[config.mk]
export PLATFORM = ihp-sg13g2
export DESIGN_NAME = fifo_uart_tx
export DESIGN_NICKNAME = d
export VERILOG_FILES = /design/src/rtl/fifo_uart_pkg.sv /design/src/rtl/fifo_uart_tx_bit_timer.sv /design/src/rtl/fifo_uart_tx.sv
export SDC_FILE = /design/constraint.sdc
export NUM_CORES = 1
export LEC_CHECK = 0
export BUFFER_PORTS_ARGS = -buffer_cell sg13g2_buf_2
export CORE_MARGIN = 20
export CORE_UTILIZATION = 56
export DETAILED_ROUTE_END_ITERATION = 8
export PLACE_DENSITY = 0.85
export SYNTH_ARGS = -nofsm -noshare
export SYNTH_HDL_FRONTEND = slang
export SYNTH_HIERARCHICAL = 1
export SYNTH_SLANG_ARGS = --single-unit
[constraint.sdc]
create_clock -name clk -period 2.1 [get_ports clk]
set_input_delay 0.21 -clock clk [delete_from_list [all_inputs] [get_ports clk]]
set_output_delay 0.21 -clock clk [all_outputs]
set_load 0.05 [all_outputs]
[src/rtl/fifo_uart_pkg.sv]
// Shared types and defaults for the FIFO-drain UART transmitter.
// Holds the FSM state encoding and default word/bit-time parameters.
package fifo_uart_pkg;

  localparam int DEF_DSIZE        = 8;
  localparam int DEF_CLKS_PER_BIT = 16;

  localparam logic [2:0] ST_IDLE  = 3'd0;
  localparam logic [2:0] ST_READ  = 3'd1;
  localparam logic [2:0] ST_LOAD  = 3'd2;
  localparam logic [2:0] ST_START = 3'd3;
  localparam logic [2:0] ST_DATA  = 3'd4;
  localparam logic [2:0] ST_STOP  = 3'd5;

  typedef enum logic [2:0] {
    IDLE  = ST_IDLE,
    READ  = ST_READ,
    LOAD  = ST_LOAD,
    START = ST_START,
    DATA  = ST_DATA,
    STOP  = ST_STOP
  } state_t;

endpackage

[src/rtl/fifo_uart_tx_bit_timer.sv]
// Bit-period timer: counts 0..CLKS_PER_BIT-1 while enabled.
// Ports: clk, rst (sync, active-low), clear, enable -> tick on last count.
module bit_timer
  import fifo_uart_pkg::*;
#(
  parameter int CLKS_PER_BIT = DEF_CLKS_PER_BIT
) (
  input  logic clk,
  input  logic rst,
  input  logic clear,
  input  logic enable,
  output logic tick
);

  localparam int TW =
    (CLKS_PER_BIT > 1) ? $clog2(CLKS_PER_BIT) : 1;
  localparam logic [TW-1:0] LAST = TW'(CLKS_PER_BIT - 1);

  logic [TW-1:0] r_cnt;

  assign tick = enable && (r_cnt == LAST);

  always_ff @(posedge clk) begin
    if (!rst || clear) begin
      r_cnt <= '0;
    end else if (enable) begin
      r_cnt <= tick ? '0 : r_cnt + TW'(1);
    end
  end

endmodule

[src/rtl/fifo_uart_tx.sv]
// Drains a FIFO one word at a time onto an 8N1 LSB-first serial line.
// Ports: clk, rst (sync active-low), buf_empty, buf_out -> r_e, tx, busy, tx_done, frame_count.
module fifo_uart_tx
  import fifo_uart_pkg::*;
#(
  parameter int DSIZE        = DEF_DSIZE,
  parameter int CLKS_PER_BIT = DEF_CLKS_PER_BIT
) (
  input  logic             clk,
  input  logic             rst,
  input  logic             buf_empty,
  input  logic [DSIZE-1:0] buf_out,
  output logic             r_e,
  output logic             tx,
  output logic             busy,
  output logic             tx_done,
  output logic [7:0]       frame_count
);

  localparam int IW = (DSIZE > 1) ? $clog2(DSIZE) : 1;
  localparam logic [IW-1:0] LAST_BIT = IW'(DSIZE - 1);

  state_t           r_state;
  state_t           w_next;
  logic [DSIZE-1:0] r_shift;
  logic [IW-1:0]    r_idx;
  logic [7:0]       r_count;
  logic             w_tick;
  logic             w_clear;
  logic             w_en;

  assign w_clear = (r_state == LOAD);
  assign w_en    = (r_state == START) ||
                   (r_state == DATA)  ||
                   (r_state == STOP);

  bit_timer #(
    .CLKS_PER_BIT(CLKS_PER_BIT)
  ) u_timer (
    .clk   (clk),
    .rst   (rst),
    .clear (w_clear),
    .enable(w_en),
    .tick  (w_tick)
  );

  always_ff @(posedge clk) begin
    if (!rst) begin
      r_state <= IDLE;
      r_shift <= '0;
      r_idx   <= '0;
      r_count <= '0;
    end else begin
      r_state <= w_next;
      if (r_state == LOAD) begin
        r_shift <= buf_out;
        r_idx   <= '0;
      end else if (r_state == DATA && w_tick) begin
        r_shift <= r_shift >> 1;
        r_idx   <= r_idx + IW'(1);
      end
      if (r_state == STOP && w_tick) begin
        r_count <= r_count + 8'd1;
      end
    end
  end

  // Outputs decode state/timer only; buf_empty steers next state alone.
  always_comb begin
    w_next  = r_state;
    tx      = 1'b1;
    r_e     = 1'b0;
    tx_done = 1'b0;
    unique case (r_state)
      IDLE: begin
        if (!buf_empty) w_next = READ;
      end
      READ: begin
        r_e    = 1'b1;
        w_next = LOAD;
      end
      LOAD: begin
        w_next = START;
      end
      START: begin
        tx = 1'b0;
        if (w_tick) w_next = DATA;
      end
      DATA: begin
        tx = r_shift[0];
        if (w_tick && r_idx == LAST_BIT) w_next = STOP;
      end
      STOP: begin
        tx_done = w_tick;
        if (w_tick) w_next = buf_empty ? IDLE : READ;
      end
      default: begin
        w_next = IDLE;
      end
    endcase
  end

  assign busy        = (r_state != IDLE);
  assign frame_count = r_count;

endmodule

[ihp-sg13g2_excerpts/config.mk]
# Excerpt of ihp-sg13g2/config.mk
# The design's config.mk overrides what is set with ?=.
export DONT_USE_CELLS += \
sg13g2_lgcp_1 \
sg13g2_sighold \
sg13g2_slgcp_1 \
sg13g2_dfrbp_2
export IO_PLACER_V ?= Metal2
export IO_PLACER_H ?= Metal3
export CORE_MARGIN ?= 17.5
export PLACE_DENSITY ?= 0.65
export MIN_ROUTING_LAYER    ?= Metal2
export MAX_ROUTING_LAYER    ?= Metal5
[ihp-sg13g2_excerpts/tech.lef]
# Excerpt of ihp-sg13g2/lef/sg13g2_tech.lef
LAYER Metal1
  TYPE ROUTING ;
  DIRECTION HORIZONTAL ;
  PITCH 0.42 ;
  WIDTH 0.16 ;
END Metal1
LAYER Metal2
  TYPE ROUTING ;
  DIRECTION VERTICAL ;
  PITCH 0.48 ;
  WIDTH 0.20 ;
END Metal2
LAYER Metal3
  TYPE ROUTING ;
  DIRECTION HORIZONTAL ;
  PITCH 0.42 ;
  WIDTH 0.20 ;
END Metal3
LAYER Metal4
  TYPE ROUTING ;
  DIRECTION VERTICAL ;
  PITCH 0.48 ;
  WIDTH 0.20 ;
END Metal4
LAYER Metal5
  TYPE ROUTING ;
  DIRECTION HORIZONTAL ;
  PITCH 0.42 ;
  WIDTH 0.20 ;
END Metal5
# Excerpt of ihp-sg13g2/lef/sg13g2_stdcell.lef
SITE CoreSite
  CLASS CORE ;
  SIZE 0.48 BY 3.78 ;
END CoreSite
[ihp-sg13g2_excerpts/setRC.tcl]
# Excerpt of ihp-sg13g2/setRC.tcl
# kohm/um and pF/um, for estimates until the routed wires are extracted.
set_layer_rc -layer Metal2 -resistance 2.53519E-03 -capacitance 1.69121E-04
set_layer_rc -layer Metal3 -resistance 1.54329E-03 -capacitance 1.82832E-04
set_layer_rc -layer Metal4 -resistance 6.31424E-04 -capacitance 1.66454E-04
set_layer_rc -layer Metal5 -resistance 6.84051E-04 -capacitance 8.57431E-05
set_wire_rc -signal -resistance 2.07259E-03 -capacitance 1.73072E-04
set_wire_rc -clock -resistance 2.48603E-03 -capacitance 1.44812E-04
[ihp-sg13g2_excerpts/cells.lib]
/* Parts of the Liberty data used for synthesis and timing (excerpt, values as in the source).
   Cells: for some kinds of gate, the type with the most instances after synthesis of the first run.
   It also covers part of the worst setup path after layout of the first run. Some of that path's
   arcs have their delay table, in full. Of an arc's conditions, only those that set its delay on
   the path are kept. Further tables are examples, with their first few index points only.
   Everything else is left out. */
/* ihp-sg13g2/lib/sg13g2_stdcell_typ_1p20V_25C.lib */
library (sg13g2_stdcell_typ_1p20V_25C) {
  delay_model : table_lookup;
  capacitive_load_unit (1,pf);
  leakage_power_unit : "1pW";
  time_unit : "1ns";
  voltage_unit : "1V";
  nom_temperature : 25;
  nom_voltage : 1.2;
  operating_conditions (sg13g2_stdcell_typ_1p20V_25C) {
    process : 1;
    temperature : 25;
    voltage : 1.2;
  }
  lu_table_template (TIMING_DELAY_7x7ds1) {
    variable_1 : input_net_transition;
    variable_2 : total_output_net_capacitance;
  }
  power_lut_template (passive_POWER_7x1ds1) {
    variable_1 : input_transition_time;
  }
  cell (sg13g2_a21o_1) {
    area : 12.7008;
    pin (X) {
      direction : "output";
      function : "((A1*A2)+B1)";
      timing () {
        related_pin : "B1";
        timing_sense : positive_unate;
        timing_type : combinational;
        when : "(A1 * !A2)";
        cell_rise (TIMING_DELAY_7x7ds1) {
          index_1 ("0.0186, 0.0966, 0.174, 0.3294, 0.6408, 1.263, 2.5074");
          index_2 ("0.001, 0.0234, 0.039, 0.0648, 0.108, 0.18, 0.3");
          values ( \
            "0.0528939, 0.119182, 0.162454, 0.234033, 0.353477, 0.552233, 0.883901", \
            "0.0869486, 0.154797, 0.198204, 0.269648, 0.389098, 0.588219, 0.919637", \
            "0.1082, 0.178382, 0.221807, 0.293328, 0.412742, 0.611809, 0.94361", \
            "0.137853, 0.21279, 0.256154, 0.327663, 0.447181, 0.64617, 0.977618", \
            "0.178423, 0.263195, 0.306937, 0.377996, 0.497731, 0.696729, 1.02797", \
            "0.22932, 0.331993, 0.376173, 0.446838, 0.56613, 0.765371, 1.09687", \
            "0.294517, 0.42102, 0.470715, 0.5439, 0.663556, 0.86313, 1.19448" \
          );
        }
      }
    }
    pin (A1) {
      direction : "input";
      capacitance : 0.00271758;
    }
    pin (A2) {
      direction : "input";
      capacitance : 0.00280734;
    }
    pin (B1) {
      direction : "input";
      capacitance : 0.00263163;
    }
  }
  cell (sg13g2_dfrbpq_1) {
    area : 48.9888;
    cell_leakage_power : 510.516;
    pin (Q) {
      direction : "output";
      function : "IQ";
    }
    pin (CLK) {
      direction : "input";
      capacitance : 0.00276968;
      internal_power () {
        rise_power (passive_POWER_7x1ds1) {
          index_1 ("0.0186, 0.0966, 0.174");
          values ( \
            "0.0110468, 0.0106605, 0.0106869" \
          );
        }
      }
    }
    pin (D) {
      direction : "input";
      capacitance : 0.00141962;
    }
    pin (RESET_B) {
      direction : "input";
      capacitance : 0.00508666;
    }
    ff (IQ,IQN) {
      clear : "RESET_B'";
      clocked_on : "CLK";
      next_state : "D";
    }
  }
  cell (sg13g2_nand3b_1) {
    area : 12.7008;
    pin (Y) {
      direction : "output";
      function : "!(!A_N*B*C)";
      timing () {
        related_pin : "C";
        timing_sense : negative_unate;
        timing_type : combinational;
        cell_fall (TIMING_DELAY_7x7ds1) {
          index_1 ("0.0186, 0.0966, 0.174, 0.3294, 0.6408, 1.263, 2.5074");
          index_2 ("0.001, 0.0234, 0.039, 0.0648, 0.108, 0.18, 0.3");
          values ( \
            "0.0602347, 0.196311, 0.289526, 0.443685, 0.701302, 1.13078, 1.84671", \
            "0.0852217, 0.226951, 0.320666, 0.475036, 0.733121, 1.16292, 1.87931", \
            "0.10193, 0.253028, 0.347963, 0.502714, 0.761096, 1.19073, 1.90678", \
            "0.125252, 0.297875, 0.3982, 0.556315, 0.81563, 1.24579, 1.96327", \
            "0.156048, 0.372453, 0.48493, 0.655241, 0.923731, 1.35708, 2.07363", \
            "0.194118, 0.488339, 0.623842, 0.820704, 1.115, 1.57035, 2.29791", \
            "0.252543, 0.653643, 0.835225, 1.07949, 1.42691, 1.93549, 2.71271" \
          );
        }
      }
    }
    pin (A_N) {
      direction : "input";
      capacitance : 0.00222256;
    }
    pin (B) {
      direction : "input";
      capacitance : 0.00297309;
    }
    pin (C) {
      direction : "input";
      capacitance : 0.00298984;
    }
  }
  cell (sg13g2_nor2_1) {
    area : 7.2576;
    cell_leakage_power : 82.9235;
    pin (Y) {
      direction : "output";
      function : "!(A+B)";
    }
    pin (A) {
      direction : "input";
      capacitance : 0.00304068;
    }
    pin (B) {
      direction : "input";
      capacitance : 0.00291906;
    }
  }
  cell (sg13g2_nor3_1) {
    area : 9.072;
    pin (Y) {
      direction : "output";
      function : "!(A+B+C)";
      timing () {
        related_pin : "C";
        timing_sense : negative_unate;
        timing_type : combinational;
        cell_rise (TIMING_DELAY_7x7ds1) {
          index_1 ("0.0186, 0.0966, 0.174, 0.3294, 0.6408, 1.263, 2.5074");
          index_2 ("0.001, 0.0234, 0.039, 0.0648, 0.108, 0.18, 0.3");
          values ( \
            "0.05497, 0.255903, 0.392517, 0.618077, 0.995398, 1.62475, 2.67217", \
            "0.079928, 0.28532, 0.42247, 0.648649, 1.02742, 1.6559, 2.70405", \
            "0.0963977, 0.315647, 0.452484, 0.678887, 1.0568, 1.68655, 2.73439", \
            "0.11943, 0.375461, 0.516709, 0.74326, 1.12112, 1.75048, 2.79877", \
            "0.152682, 0.473243, 0.633798, 0.873176, 1.25466, 1.88333, 2.93113", \
            "0.200094, 0.611651, 0.809913, 1.09075, 1.50509, 2.14683, 3.19143", \
            "0.268871, 0.802406, 1.05985, 1.41127, 1.91209, 2.6306, 3.7215" \
          );
        }
      }
    }
    pin (A) {
      direction : "input";
      capacitance : 0.00301098;
    }
    pin (B) {
      direction : "input";
      capacitance : 0.00302226;
    }
    pin (C) {
      direction : "input";
      capacitance : 0.00289876;
    }
  }
  cell (sg13g2_o21ai_1) {
    area : 9.072;
    cell_leakage_power : 126.64;
    pin (Y) {
      direction : "output";
      function : "!((A1+A2)*B1)";
    }
    pin (A1) {
      direction : "input";
      capacitance : 0.00337155;
    }
    pin (A2) {
      direction : "input";
      capacitance : 0.0033406;
    }
    pin (B1) {
      direction : "input";
      capacitance : 0.00320963;
    }
  }
}
; ---- Word level (Yosys, flattened, before mapping)
; Cells that the tools add are included.
[totals]
reg_bits = 26
input_bits = 11
out_inout_bits = 12
wordCells = 45
[op_classes]
add_sub_neg = 3
eq_ne = 11
mux = 12
bitwise = 1
n_reduce_logical = 13
[op_table]
columns = operator, n
row1 = one-hot mux 3 bit (6 select lines), 1
row2 = two-way mux 8 bit, 2
row3 = two-way mux 3 bit, 4
row4 = equality test 3 bit (second input constant), 3
row5 = adder 8 x 1 -> 8 bit (second input constant), 1
row6 = equality test 3 x 2 -> 1 bit (second input constant), 2
row7 = != test 2 x 1 -> 1 bit (second input constant), 3
row8 = adder 4 x 1 -> 4 bit (second input constant), 1
row9 = equality test 4 bit (second input constant), 1
row10 = logical AND 1 bit, 4
row11 = two-way mux 4 bit, 1
row12 = AND reduction 4 bit, 1
row13 = adder 3 x 1 -> 3 bit (second input constant), 1
row14 = equality test 3 x 1 -> 1 bit (second input constant), 1
row15 = logical NOT 3 bit, 1
row16 = logical OR 1 bit, 3
row17 = two-way mux 1 bit, 3
row18 = nonzero test 3 bit, 1
row19 = != test 2 bit (second input constant), 1
row20 = one-hot mux 1 bit (2 select lines), 1
row21 = nonzero test 2 bit, 1
row22 = OR reduction 2 bit, 1
row23 = logical NOT 1 bit, 1
row24 = NOT 1 bit, 1

; ---- Logic depth before layout (Yosys ltp)
; Gate-level depths: netlist of the first run.
[depth]
word_depth = 7
depth_mapped = 11
mapped_depth_nobuf = 9

; ---- Modules after synthesis
; The synthesis of the first run kept the hierarchy.
[by_module_without_submodules]
columns = mod, instances, cells_per_inst, area_per_inst_um2, seq_area_each_um2
row1 = fifo_uart_tx, 1, 141, 2228.0, 1077.8
row2 = bit_timer, 1, 18, 339.3, 196.0

; ---- Least setup slack after synthesis of the first run
; OpenSTA, ideal clock, no wires.
[synth_path]
path_kind = reg-to-reg
start = register r_state[2]
end = register r_count[0] (netlist: frame_count[0])
arrival_ns = 1.726
required_ns = 1.976
path_slack_ns = 0.250
stages_incl_launch_ff = 12
path_buffers = 3
synth_period_minus_slack_ns = 1.850
cell_sequence = dfrbpq_1 > buf_8 > buf_1 > nor3_1 > a21o_1 > and4_1 > and2_1 > nand3b_1 > buf_4 > nor2_1 > xnor2_1 > nor2_1
[synth_via]
elab_chain_cells = 5
[synth_lines]
columns = element, line
row1 = "start, declared", fifo_uart_tx.sv:23  ; state_t r_state;
row2 = "start signal, assigned", fifo_uart_tx.sv:54  ; r_state <= w_next;
row3 = equality test 3 x 2 -> 1 bit or equality test 3 bit (tied branches), "fifo_uart_tx.sv:33, fifo_uart_tx.sv:34"
row4 = logical OR 1 bit, fifo_uart_tx.sv:33  ; assign w_en = (r_state == START) ||
row5 = logical OR 1 bit *, fifo_uart_tx.sv:34  ; (r_state == DATA) ||
row6 = via w_en, fifo_uart_tx.sv:30  ; logic w_en;
row7 = logical AND 1 bit *, fifo_uart_tx_bit_timer.sv:21  ; assign tick = enable && (r_cnt == LAST);
row8 = via w_tick, fifo_uart_tx.sv:28  ; logic w_tick;
row9 = logical AND 1 bit *, fifo_uart_tx.sv:62  ; if (r_state == STOP && w_tick) begin
row10 = "end signal, assigned", fifo_uart_tx.sv:63  ; r_count <= r_count + 8'd1;
row11 = "end, declared", fifo_uart_tx.sv:27  ; logic [7:0] r_count;
; The timed path passes the listed nets; every way through them passes the cells marked *.
; A chain may end at the register's enable or synchronous reset.

; ---- Worst setup path in the final report of the first run
[layout_path]
start = register r_state[1]
end = output tx_done
[layout_via]
elab_chain_cells = 5
[layout_lines]
columns = element, line
row1 = equality test 3 x 2 -> 1 bit or equality test 3 bit (tied branches), "fifo_uart_tx.sv:33, fifo_uart_tx.sv:34"
row2 = logical OR 1 bit, fifo_uart_tx.sv:33
row3 = logical OR 1 bit *, fifo_uart_tx.sv:34
row4 = via w_en, fifo_uart_tx.sv:30
row5 = logical AND 1 bit *, fifo_uart_tx_bit_timer.sv:21
row6 = via w_tick, fifo_uart_tx.sv:28
row7 = two-way mux 1 bit *, fifo_uart_tx.sv:74  ; unique case (r_state)
row8 = "end, declared", fifo_uart_tx.sv:16  ; output logic tx_done,
; Marks and branches as above.

; ---- Use of the excerpt's cells after synthesis of the first run
[synth_cell_usage]
columns = lib_cell, n, area_um2
row1 = dfrbpq_1, 26, 1273.7
row2 = nor2_1, 22, 159.7
row3 = o21ai_1, 16, 145.2
row4 = nand3b_1, 7, 88.9
row5 = nor3_1, 3, 27.2
row6 = a21o_1, 1, 12.7
row7 = other types (24), 84, 860.0
row8 = all cells, 159, 2567.3

; ---- Cell delays on the worst setup path of the routed design of the first run
; Extracted parasitics: loads include the wires, and delays are computed at the effective capacitance, not at the whole load.
[layout_launch]
path_kind = reg-to-output
launch_clock_arrival_ns = 0.2036
[layout_arcs]
columns = lib_cell, arc, edge_in_out, input_wire_delay_ns, in_slew_ns, fanout, load_cap_pF, arc_delay_ns, t_out_ns
row1 = dfrbpq_1, CLK -> Q, rise -> rise, 0.0000, 0.0753, 7, 0.0244, 0.2520, 0.4556
row2 = inv_1, A -> Y, rise -> fall, 0.0003, 0.1050, 5, 0.0203, 0.1104, 0.5663
row3 = nor3_1, C -> Y, fall -> rise, 0.0001, 0.0886, 2, 0.0078, 0.1394, 0.7059
row4 = a21o_1, B1 -> X, rise -> rise, 0.0000, 0.1431, 4, 0.0207, 0.1606, 0.8665
row5 = and4_1, A -> X, rise -> rise, 0.0002, 0.0958, 2, 0.0093, 0.1744, 1.0412
row6 = and2_1, B -> X, rise -> rise, 0.0001, 0.0613, 7, 0.0257, 0.1632, 1.2045
row7 = nand3b_1, C -> Y, rise -> fall, 0.0004, 0.1121, 2, 0.0085, 0.1368, 1.3416
row8 = buf_4, A -> X, fall -> fall, 0.0001, 0.0979, 7, 0.0307, 0.1211, 1.4627
row9 = nor2_1, B -> Y, fall -> rise, 0.0004, 0.0389, 2, 0.0098, 0.0948, 1.5580
row10 = buf_2, A -> X, rise -> rise, 0.0001, 0.1048, 1, 0.0551, 0.1785, 1.7365
[layout_path_end]
arrival_ns = 1.7376
required_ns = 1.8900
path_slack_ns = 0.1524

==> results.toml, run 1 <==
[floorplan]
nWellTaps = 0
start_util_pct = 59.5
dieHeight_um = 108
core_mm2 = 0.00432
dieArea_mm2 = 0.0116
rows = 17
pin_count = 23
fp.dieW_um = 108

[placement]
portBuffers = 22
placed_cell_area_mm2 = 0.00292
dp_hpwl_um = 3500
dp_slack_ns = 0.280
gp_congestion = 0.503

[clocking]
cts_tree = "done"
clk_pin_slew_ns = 0.08
cts_root_buffer = "buf_2"
cts.repair.resized = 0
cts_num_sinks = 26
clock_path_buffers = 2
cts_buffers = 5
ctsHtreeMaxLevel = 2
clk_latency_ns = 0.20

[yosys]
synthTopCellsByCount = "dfrbpq_1 (26), nor2_1 (22), o21ai_1 (16), a21oi_1 (13), xnor2_1 (9)"
seq_area_frac_synth_pct = 49.6
yosysMostFrequentCell = "dfrbpq_1"
ys.warnings.count = 4
syn_area_mm2 = 0.00257
synth_ff_type = "dfrbpq_1"
ys_types = 30
synth_cells = 159
synth.area.top_cells = "dfrbpq_1 (50%), nor2_1 (6.2%), o21ai_1 (5.7%), xnor2_1 (5.1%), a21oi_1 (4.6%)"
yosysTopAreaCellShare_pct = 49.6
yosys.area.top_type = "dfrbpq_1"
synth.avg_cell_area_um2 = 16.1
ys_seq_elements = 26

[pwr]
p_sw_uw = 164
netSwitchingFraction_pct = 17.5
p_per_area_mw_per_mm2 = 310
power_frac_comb_pct = 9.2
seqPwrFrac_pct = 74.6
p_int_uw = 769
peakVddDrop_mv = 7.05
p_leak_uw = 0.0917
pwr-share-clk_pct = 16.2

[setup_path]
critPathLaunch = "r_state[1]"
worstSetupEndpointType = "output pin"
worstPathArrival_ns = 1.74
cp.required_ns = 1.89
cp-start-kind = "register"
critPathMaxFanout = 7
critical_path_class = "register to output pin"
r2r_start = "r_state[1]"

[grt]
gr-usage-metal3_pct = 8.00
metal2_usage_pct = 15.6
grt_max_degree = 9
grt_most_used_layer = "Metal2"
antenna_found_initial = 0
grt_pass1_wl_um = 7150
grt_util_all_layers_pct = 5.68
grt_pass1_vias = 1193
gr-usage-metal4_pct = 0.129
gr-total-overflow = 0

[outcome]
status = "finished, final reports clean"

[sta]
final-hold-violation-count = 0
post-route-period-util_pct = 92.7
tns_ns = 0
worst_clock_skew_ns = 0.00699
rsz0062_at_grt = "false"
worst_slack_ns = 0.152
drv_fanout = 0
tightest_slew_ns = 0.270
period_needed_ns = 1.95
relSlewSlack_pct = 89.2
slew_violations = 0
setup_violations = 0
max_freq_ghz = 0.513

[cells_and_area]
drive_gt1_share_pct = 14.3
finalInstanceArea_mm2 = 0.00301
finalNetCount = 228
nFillCells = 222
area_growth_pct = 17.2
antennaDiodeCount = 0

[route]
first_pass_iters = 4
antenna_left = 0
routed_wirelength_um = 4430
post_drt_wl_per_cell_um = 20.4
drc_errors = 0
viasPerCell = 5.68
vias = 1233
drt_iter0_drc = 110

[flow_run]
max_cap_violations = 0

[min_path]
hold_start = "rst"
hold_class = "input port to register"
-- cell type report --
type	instances	area [um^2]	area share [%]
multi-input cells	116	1150	38.3
clock inverters	2	10.9	0.362
inverters	8	43.5	1.45
repair buffers	34	294	9.77
clock buffers	5	45.4	1.51
flip-flops and latches	26	1270	42.3
tie cells	26	189	6.27
-- worst max-delay path, stage by stage, from the launching register on --
cell	delay, ns
dfrbpq_1	0.25
inv_1	0.11
nor3_1	0.14
a21o_1	0.16
and4_1	0.17
and2_1	0.16
nand3b_1	0.14
buf_4	0.12
nor2_1	0.09
buf_2	0.18
-- cells in the final DEF, fill, tap and decap left out, types with 5 or more instances in the layout --
cell and count:
a21oi_1 13, and2_1 5, buf_1 11, buf_2 27
dfrbpq_1 26, inv_1 10, nand2_1 6, nand3b_1 7
nor2_1 22, nor2b_1 5, nor4_1 6, o21ai_1 16
tiehi 26, xnor2_1 9, xor2_1 5
-- metal layers --
| layer | share of wire (%) | wire [um] |
|---|---|---|
| Metal2 | 55 | 2440 |
| Metal3 | 39 | 1740 |
| Metal4 | 5.4 | 238 |
| Metal5 | 0 | 0 |
-- registers in the layout, indices dropped and copies added (netlist names) --
register / count
frame_count: 8
r_shift: 8
u_timer/r_cnt: 4
r_idx: 3
r_state: 3
-- repair_timing --
item / 4_1_cts / 5_1_grt
setup buffers: 0 / 4
endpoints found under the setup margin: 0 / 2
hold buffers: 0 / 0
endpoints found under the hold margin: 0 / 0
-- path summary, 6_finish.rpt --
kind	to	slack, ns	cells after the start
worst min register to register	frame_count[7]	0.33	2
worst min-delay path	r_idx[2]	0.21	3
worst max-delay path	tx_done	0.15	9
worst max register to register	r_shift[5]	0.22	10
-- logic make-up after synthesis --
| family | after synthesis | synth area share [%] |
|---|---|---|
| simple gates | 69 | 24.7 |
| flops | 26 | 49.6 |
| buf+inv | 15 | 4.95 |
| other cells | 2 | 0.565 |
| compound gates | 33 | 12.3 |
| xor+xnor | 14 | 7.92 |
-- stage by stage --
stage / std cells / utilization (%) / hold WS, ns / total power (uW)
CTS: 213 / 68.8 / 0.209 / 936
detailed placement: 206 / 67.5 / 0.307 / 795
floorplan: 183 / - / 0.280 / 768
global placement: 206 / 67.5 / 0.304 / 791
finish: 217 / 69.7 / 0.210 / 933
global route: 217 / 69.7 / 0.202 / 961
-- power by group through the flow --
stage	clock, uW	combinational, uW	sequential [uW]
floorplan	0	61.1	706
global placement	0	81.8	709
detailed placement	0	84.7	710
CTS	156	85.2	695
global route	171	95.0	695
finish	151	85.7	696
Note: power is estimated with default switching activity, not from simulation.
==> run 2: changes to the inputs <==
clock period = 2.2 ns   (was 2.1 ns; I/O delays follow)
==> results.toml, run 2 (synthesis results as in run 1) <==
[outcome]
status = "finished, final reports clean"

[clocking]
clk_latency_ns = 0.21
clk_pin_slew_ns = 0.08
cts_setup_buffers = 0
cts_buffers = 5
cts_tree = "done"
cts_num_sinks = 26
cts_root_buffer = "buf_2"
cts-hold-fix-buffers = 0
ctsHtreeMaxLevel = 2
cts.repair.resized = 0
clock_path_buffers = 2

[setup_path]
critPathMaxStageDelay_ns = 0.27
crit_slowest_cell = "dfrbpq_1"
cp.required_ns = 1.98
critPathMaxFanout = 8
critical_path_class = "register to output pin"
worstPathArrival_ns = 1.79
crit_chain = "inv_1 > nor3_1 > a21o_1 > and4_1 > and2_1 > nand3b_1 > nor2_1 > buf_2"
worstSetupEndpointType = "output pin"
cp-start-kind = "register"

[floorplan]
nWellTaps = 0
fp.dieW_um = 108
rows = 17
core_mm2 = 0.00432
start_util_pct = 59.5
pin_count = 23
dieArea_mm2 = 0.0116
dieHeight_um = 108

[cells_and_area]
drive_gt1_share_pct = 14.0
nFillCells = 212
multiInputGateArea_mm2 = 0.00115
instances_no_fill = 215
seqCellArea_mm2 = 0.00127
final_util_pct = 69.2
layout_common_cells = "buf_2 (27), dfrbpq_1 (26), tiehi (26)"
finalNetCount = 226
final_common_cell = "buf_2"
antennaDiodeCount = 0
area_growth_pct = 16.3

[route]
route.metal4.wl_um = 134
vias = 1204
routed_wirelength_um = 4410
post_drt_wl_per_cell_um = 20.5
drt_iter0_drc = 78
metal2_length_um = 2610
first_pass_iters = 4
drc_errors = 0
dr_wl_metal3_um = 1660
antenna_left = 0
viasPerCell = 5.60

[sta]
relSlewSlack_pct = 91.1
final-hold-violation-count = 0
drv_fanout = 0
period_needed_ns = 2.01
setup_violations = 0
slew_violations = 0
tightest_slew_ns = 0.224
worst_clock_skew_ns = 0.00823
max_freq_ghz = 0.497
tns_ns = 0
post-route-period-util_pct = 91.4

[flow_run]
max_cap_violations = 0

[min_path]
hold_class = "input port to register"

[grt]
antenna_found_initial = 0
gr-total-overflow = 0
grt_pass1_wl_um = 7250
grt_pass1_vias = 1200
grt_most_used_layer = "Metal2"
gr-usage-metal3_pct = 8.13
metal2_usage_pct = 16.2
grt_util_all_layers_pct = 5.81
gr-usage-metal4_pct = 0
grt_max_degree = 9

[pwr]
p_leak_uw = 0.0949
peakVddDrop_mv = 5.22
p_per_area_mw_per_mm2 = 299

[placement]
portBuffers = 22
gp_congestion = 0.509
dp_hpwl_um = 3530
dp_cells = 206
==> run 2: through the flow <==
step	instance area [um^2]	setup WS (ns)	hold WS (ns)	total power [uW]
after CTS	2970	0.118	0.207	896
after global placement	2920	0.382	0.301	756
after detailed placement	2920	0.336	0.303	759
final	2990	0.189	0.209	894
after floorplan	2740	0.350	0.280	733
after global routing	2990	-0.0203	0.208	924
==> run 2: routing by layer <==
metal | vias to the layer above | share of wire, %
Metal1 | 647 | -
Metal2 | 522 | 59
Metal3 | 35 | 38
Metal4 | 0 | 3.0
Metal5 | - | 0
==> run 2: worst max-delay path: cells and delay by family (launching register included) <==
kind            cells  cell delay [ns]
simple gates        5             0.87
buf+inv             2             0.28
flops               1             0.27
compound gates      1             0.15
==> run 2: cell type report <==
type | instances | area share, %
Multi-Input combinational cell | 116 | 38.6
Inverter | 8 | 1.46
Tie cell | 26 | 6.32
Sequential cell | 26 | 42.6
Timing Repair Buffer | 32 | 9.11
Clock buffer | 5 | 1.52
Clock inverter | 2 | 0.365
==> run 2: final timing paths <==
path	endpoint	cells past startpoint	slack (ns)	startpoint
min reg2reg	r_shift[6]	2	0.32	r_shift[6]
min	r_idx[2]	3	0.21	rst
max reg2reg	frame_count[1]	10	0.27	r_state[0]
max	tx_done	8	0.19	r_state[0]
==> run 2: where the power goes <==
group / internal [uW] / switching [uW] / total (uW)
clock: 48.6 / 99.8 / 148
sequential: 655 / 8.40 / 664
combinational: 30.0 / 52.1 / 82.1
==> run 3: changes to the inputs <==
CORE_UTILIZATION = 57   (was 56)
PLACE_DENSITY = 0.86   (was 0.85)
SKIP_CTS_REPAIR_TIMING = 1   (was default)
SYNTH_HIERARCHICAL = default   (was 1)
==> results.toml, run 3 <==
[sta]
tightest_slew_ns = 0.337
max_freq_ghz = 0.718
relSlewSlack_pct = 86.6
final-hold-violation-count = 0
drv_fanout = 0
worst_clock_skew_ns = 0.00744
slew_violations = 0
tns_ns = 0
period_needed_ns = 1.39
setup_violations = 0
rsz0062_at_grt = "false"
post-route-period-util_pct = 63.3

[clocking]
cts_buffers = 5
cts_num_sinks = 26
ctsHtreeMaxLevel = 2
clk_pin_slew_ns = 0.08
clk_latency_ns = 0.20
clock_path_buffers = 2
cts_root_buffer = "buf_2"
cts_tree = "done"

[yosys]
synth_mux_area_share_pct = 0.676
ys_seq_elements = 26
synth_comb_area_leader = "simple AND/OR/NAND/NOR gates"
synthTopCellsByCount = "dfrbpq_1 (26), a21oi_1 (19), nor2_1 (17), nand3_1 (13)"
synth_xor_xnor_area_share_pct = 4.87
ys.warnings.count = 1
synth.avg_cell_area_um2 = 15.9
synth_cells = 169
ys_types = 31
synth_simple_gate_area_share_pct = 25.6
seq_area_frac_synth_pct = 47.4
yosysMostFrequentCell = "dfrbpq_1"
syn_area_mm2 = 0.00269
synth_ff_type = "dfrbpq_1"
synth.area.top_cells = "dfrbpq_1 (47%), a21oi_1 (6.4%), xnor2_1 (4.9%), nor2_1 (4.6%), nand3_1 (4.4%)"
synth_compound_area_share_pct = 14.4
yosysTopAreaCellShare_pct = 47.4
yosys.area.top_type = "dfrbpq_1"

[placement]
portBuffers = 22
dp_hpwl_um = 3740
gp_congestion = 0.491

[floorplan]
rows = 17
nWellTaps = 0
core_mm2 = 0.00438
dieHeight_um = 109
pin_count = 23
dieArea_mm2 = 0.0118
fp.dieW_um = 109
start_util_pct = 61.3

[setup_path]
crit_chain = "buf_1 > and4_1 > nand3_1 > inv_1 > buf_2"
critical_path_class = "register to output pin"
worstPathArrival_ns = 1.17
r2r_start = "u_timer.r_cnt[1]"
reg2reg_slack_ns = 0.87
critPathMaxFanout = 8
r2r-end = "r_shift[2]"
critPathMaxStageDelay_ns = 0.24
worstSetupEndpointType = "output pin"
cp.required_ns = 1.98
crit_slowest_cell = "and4_1"
cp-start-kind = "register"
reg2regPathDepth = 5

[pwr]
pwr-share-clk_pct = 16.9
netSwitchingFraction_pct = 17.3
p_leak_uw = 0.0935
power_frac_comb_pct = 8.2
p_sw_uw = 151
p_int_uw = 721
p_per_area_mw_per_mm2 = 284
seqPwrFrac_pct = 75.0
peakVddDrop_mv = 3.31

[outcome]
status = "finished, final reports clean"

[cells_and_area]
final_common_cell = "buf_2"
nFillCells = 213
drive_gt1_share_pct = 13.8
area_growth_pct = 14.4
layout_common_cells = "buf_2 (27), dfrbpq_1 (26), tiehi (26)"
antennaDiodeCount = 0
final_util_pct = 70.1
finalNetCount = 235

[grt]
grt_pass1_vias = 1301
antenna_found_initial = 0
grt_max_degree = 9
gr-total-overflow = 0
grt_pass1_wl_um = 7870
grt_util_all_layers_pct = 5.81

[min_path]
hold_end = "r_shift[7]"
hold_class = "input port to register"
hold_start = "buf_out[7]"
hold_depth = 3

[route]
first_pass_iters = 4
viasPerCell = 5.85
vias = 1311
drt_iter0_drc = 178
antenna_left = 0
drc_errors = 0
routed_wirelength_um = 4760
post_drt_wl_per_cell_um = 21.3

[flow_run]
max_cap_violations = 0
run 3: changes by cell type after synthesis, moves of 6 or more:
cell,before,now
a22oi_1,1,7
nand3_1,4,13
a21oi_1,13,19
o21ai_1,16,9
run 3: cell type report:
type | count | area, um^2 | share of cell area [%]
clock buffers | 5 | 45.4 | 1.48
clock inverters | 2 | 10.9 | 0.354
inverters | 8 | 43.5 | 1.42
multi-input cells | 123 | 1220 | 39.8
tie cells | 26 | 189 | 6.14
flip-flops and latches | 26 | 1270 | 41.5
repair buffers | 34 | 287 | 9.33
run 3: logic make-up after synthesis:
| family | after synthesis |
|---|---|
| other | 1 |
| and+or+nand+nor | 74 |
| AOI/OAI and AO/OA | 39 |
| DFF | 26 |
| buffers and inverters | 19 |
| xor gates and xnor gates | 9 |
| muxes | 1 |
run 3: how the worst max path moves through the flow:
stage	start	endpoint	slack, ns	cells past startpoint
CTS	u_timer.r_cnt[0]	tx_done	0.80	5
global route	u_timer.r_cnt[0]	tx_done	0.70	5
detailed placement	u_timer.r_cnt[1]	r_shift[5]	0.92	5
finish	u_timer.r_cnt[0]	tx_done	0.81	5
global placement	u_timer.r_cnt[1]	r_shift[5]	0.96	5
floorplan	r_state[1]	r_e	1.06	3
run 3: routing by layer:
layer   vias up  wire length (um)  track usage (%)
Metal3       36              1940             8.51
Metal2      580              2650             15.7
Metal4        0               166                0
Metal5        -                 0                0
Metal1      695                 -                -
run 3: through the flow:
step           hold slack, ns  worst slack [ns]  area, um^2  cells  power [uW]
6_report                0.187             0.807        3070    224         872
5_1_grt                 0.165             0.703        3070    224         900
4_1_cts                 0.178             0.803        3070    224         876
3_5_place_dp            0.298             0.922        3020    217         738
3_3_place_gp            0.285             0.965        3020    217         735
2_1_floorplan           0.273              1.06        2870    194         717
run 3: worst max-delay path: cells and delay by family, from the launching register on:
family                 cells  cell delay, ns
AND/OR/NAND/NOR            2            0.39
buffers and inverters      3            0.36
flip-flops                 1            0.21
run 3: power by group through the flow:
stage / Combinational, uW / Clock [uW] / Sequential [uW]
after global placement: 67.5 / 0 / 667
after detailed placement: 69.9 / 0 / 668
after global routing: 78.3 / 170 / 653
after floorplan: 53.2 / 0 / 664
final: 71.4 / 147 / 654
after CTS: 70.4 / 153 / 653
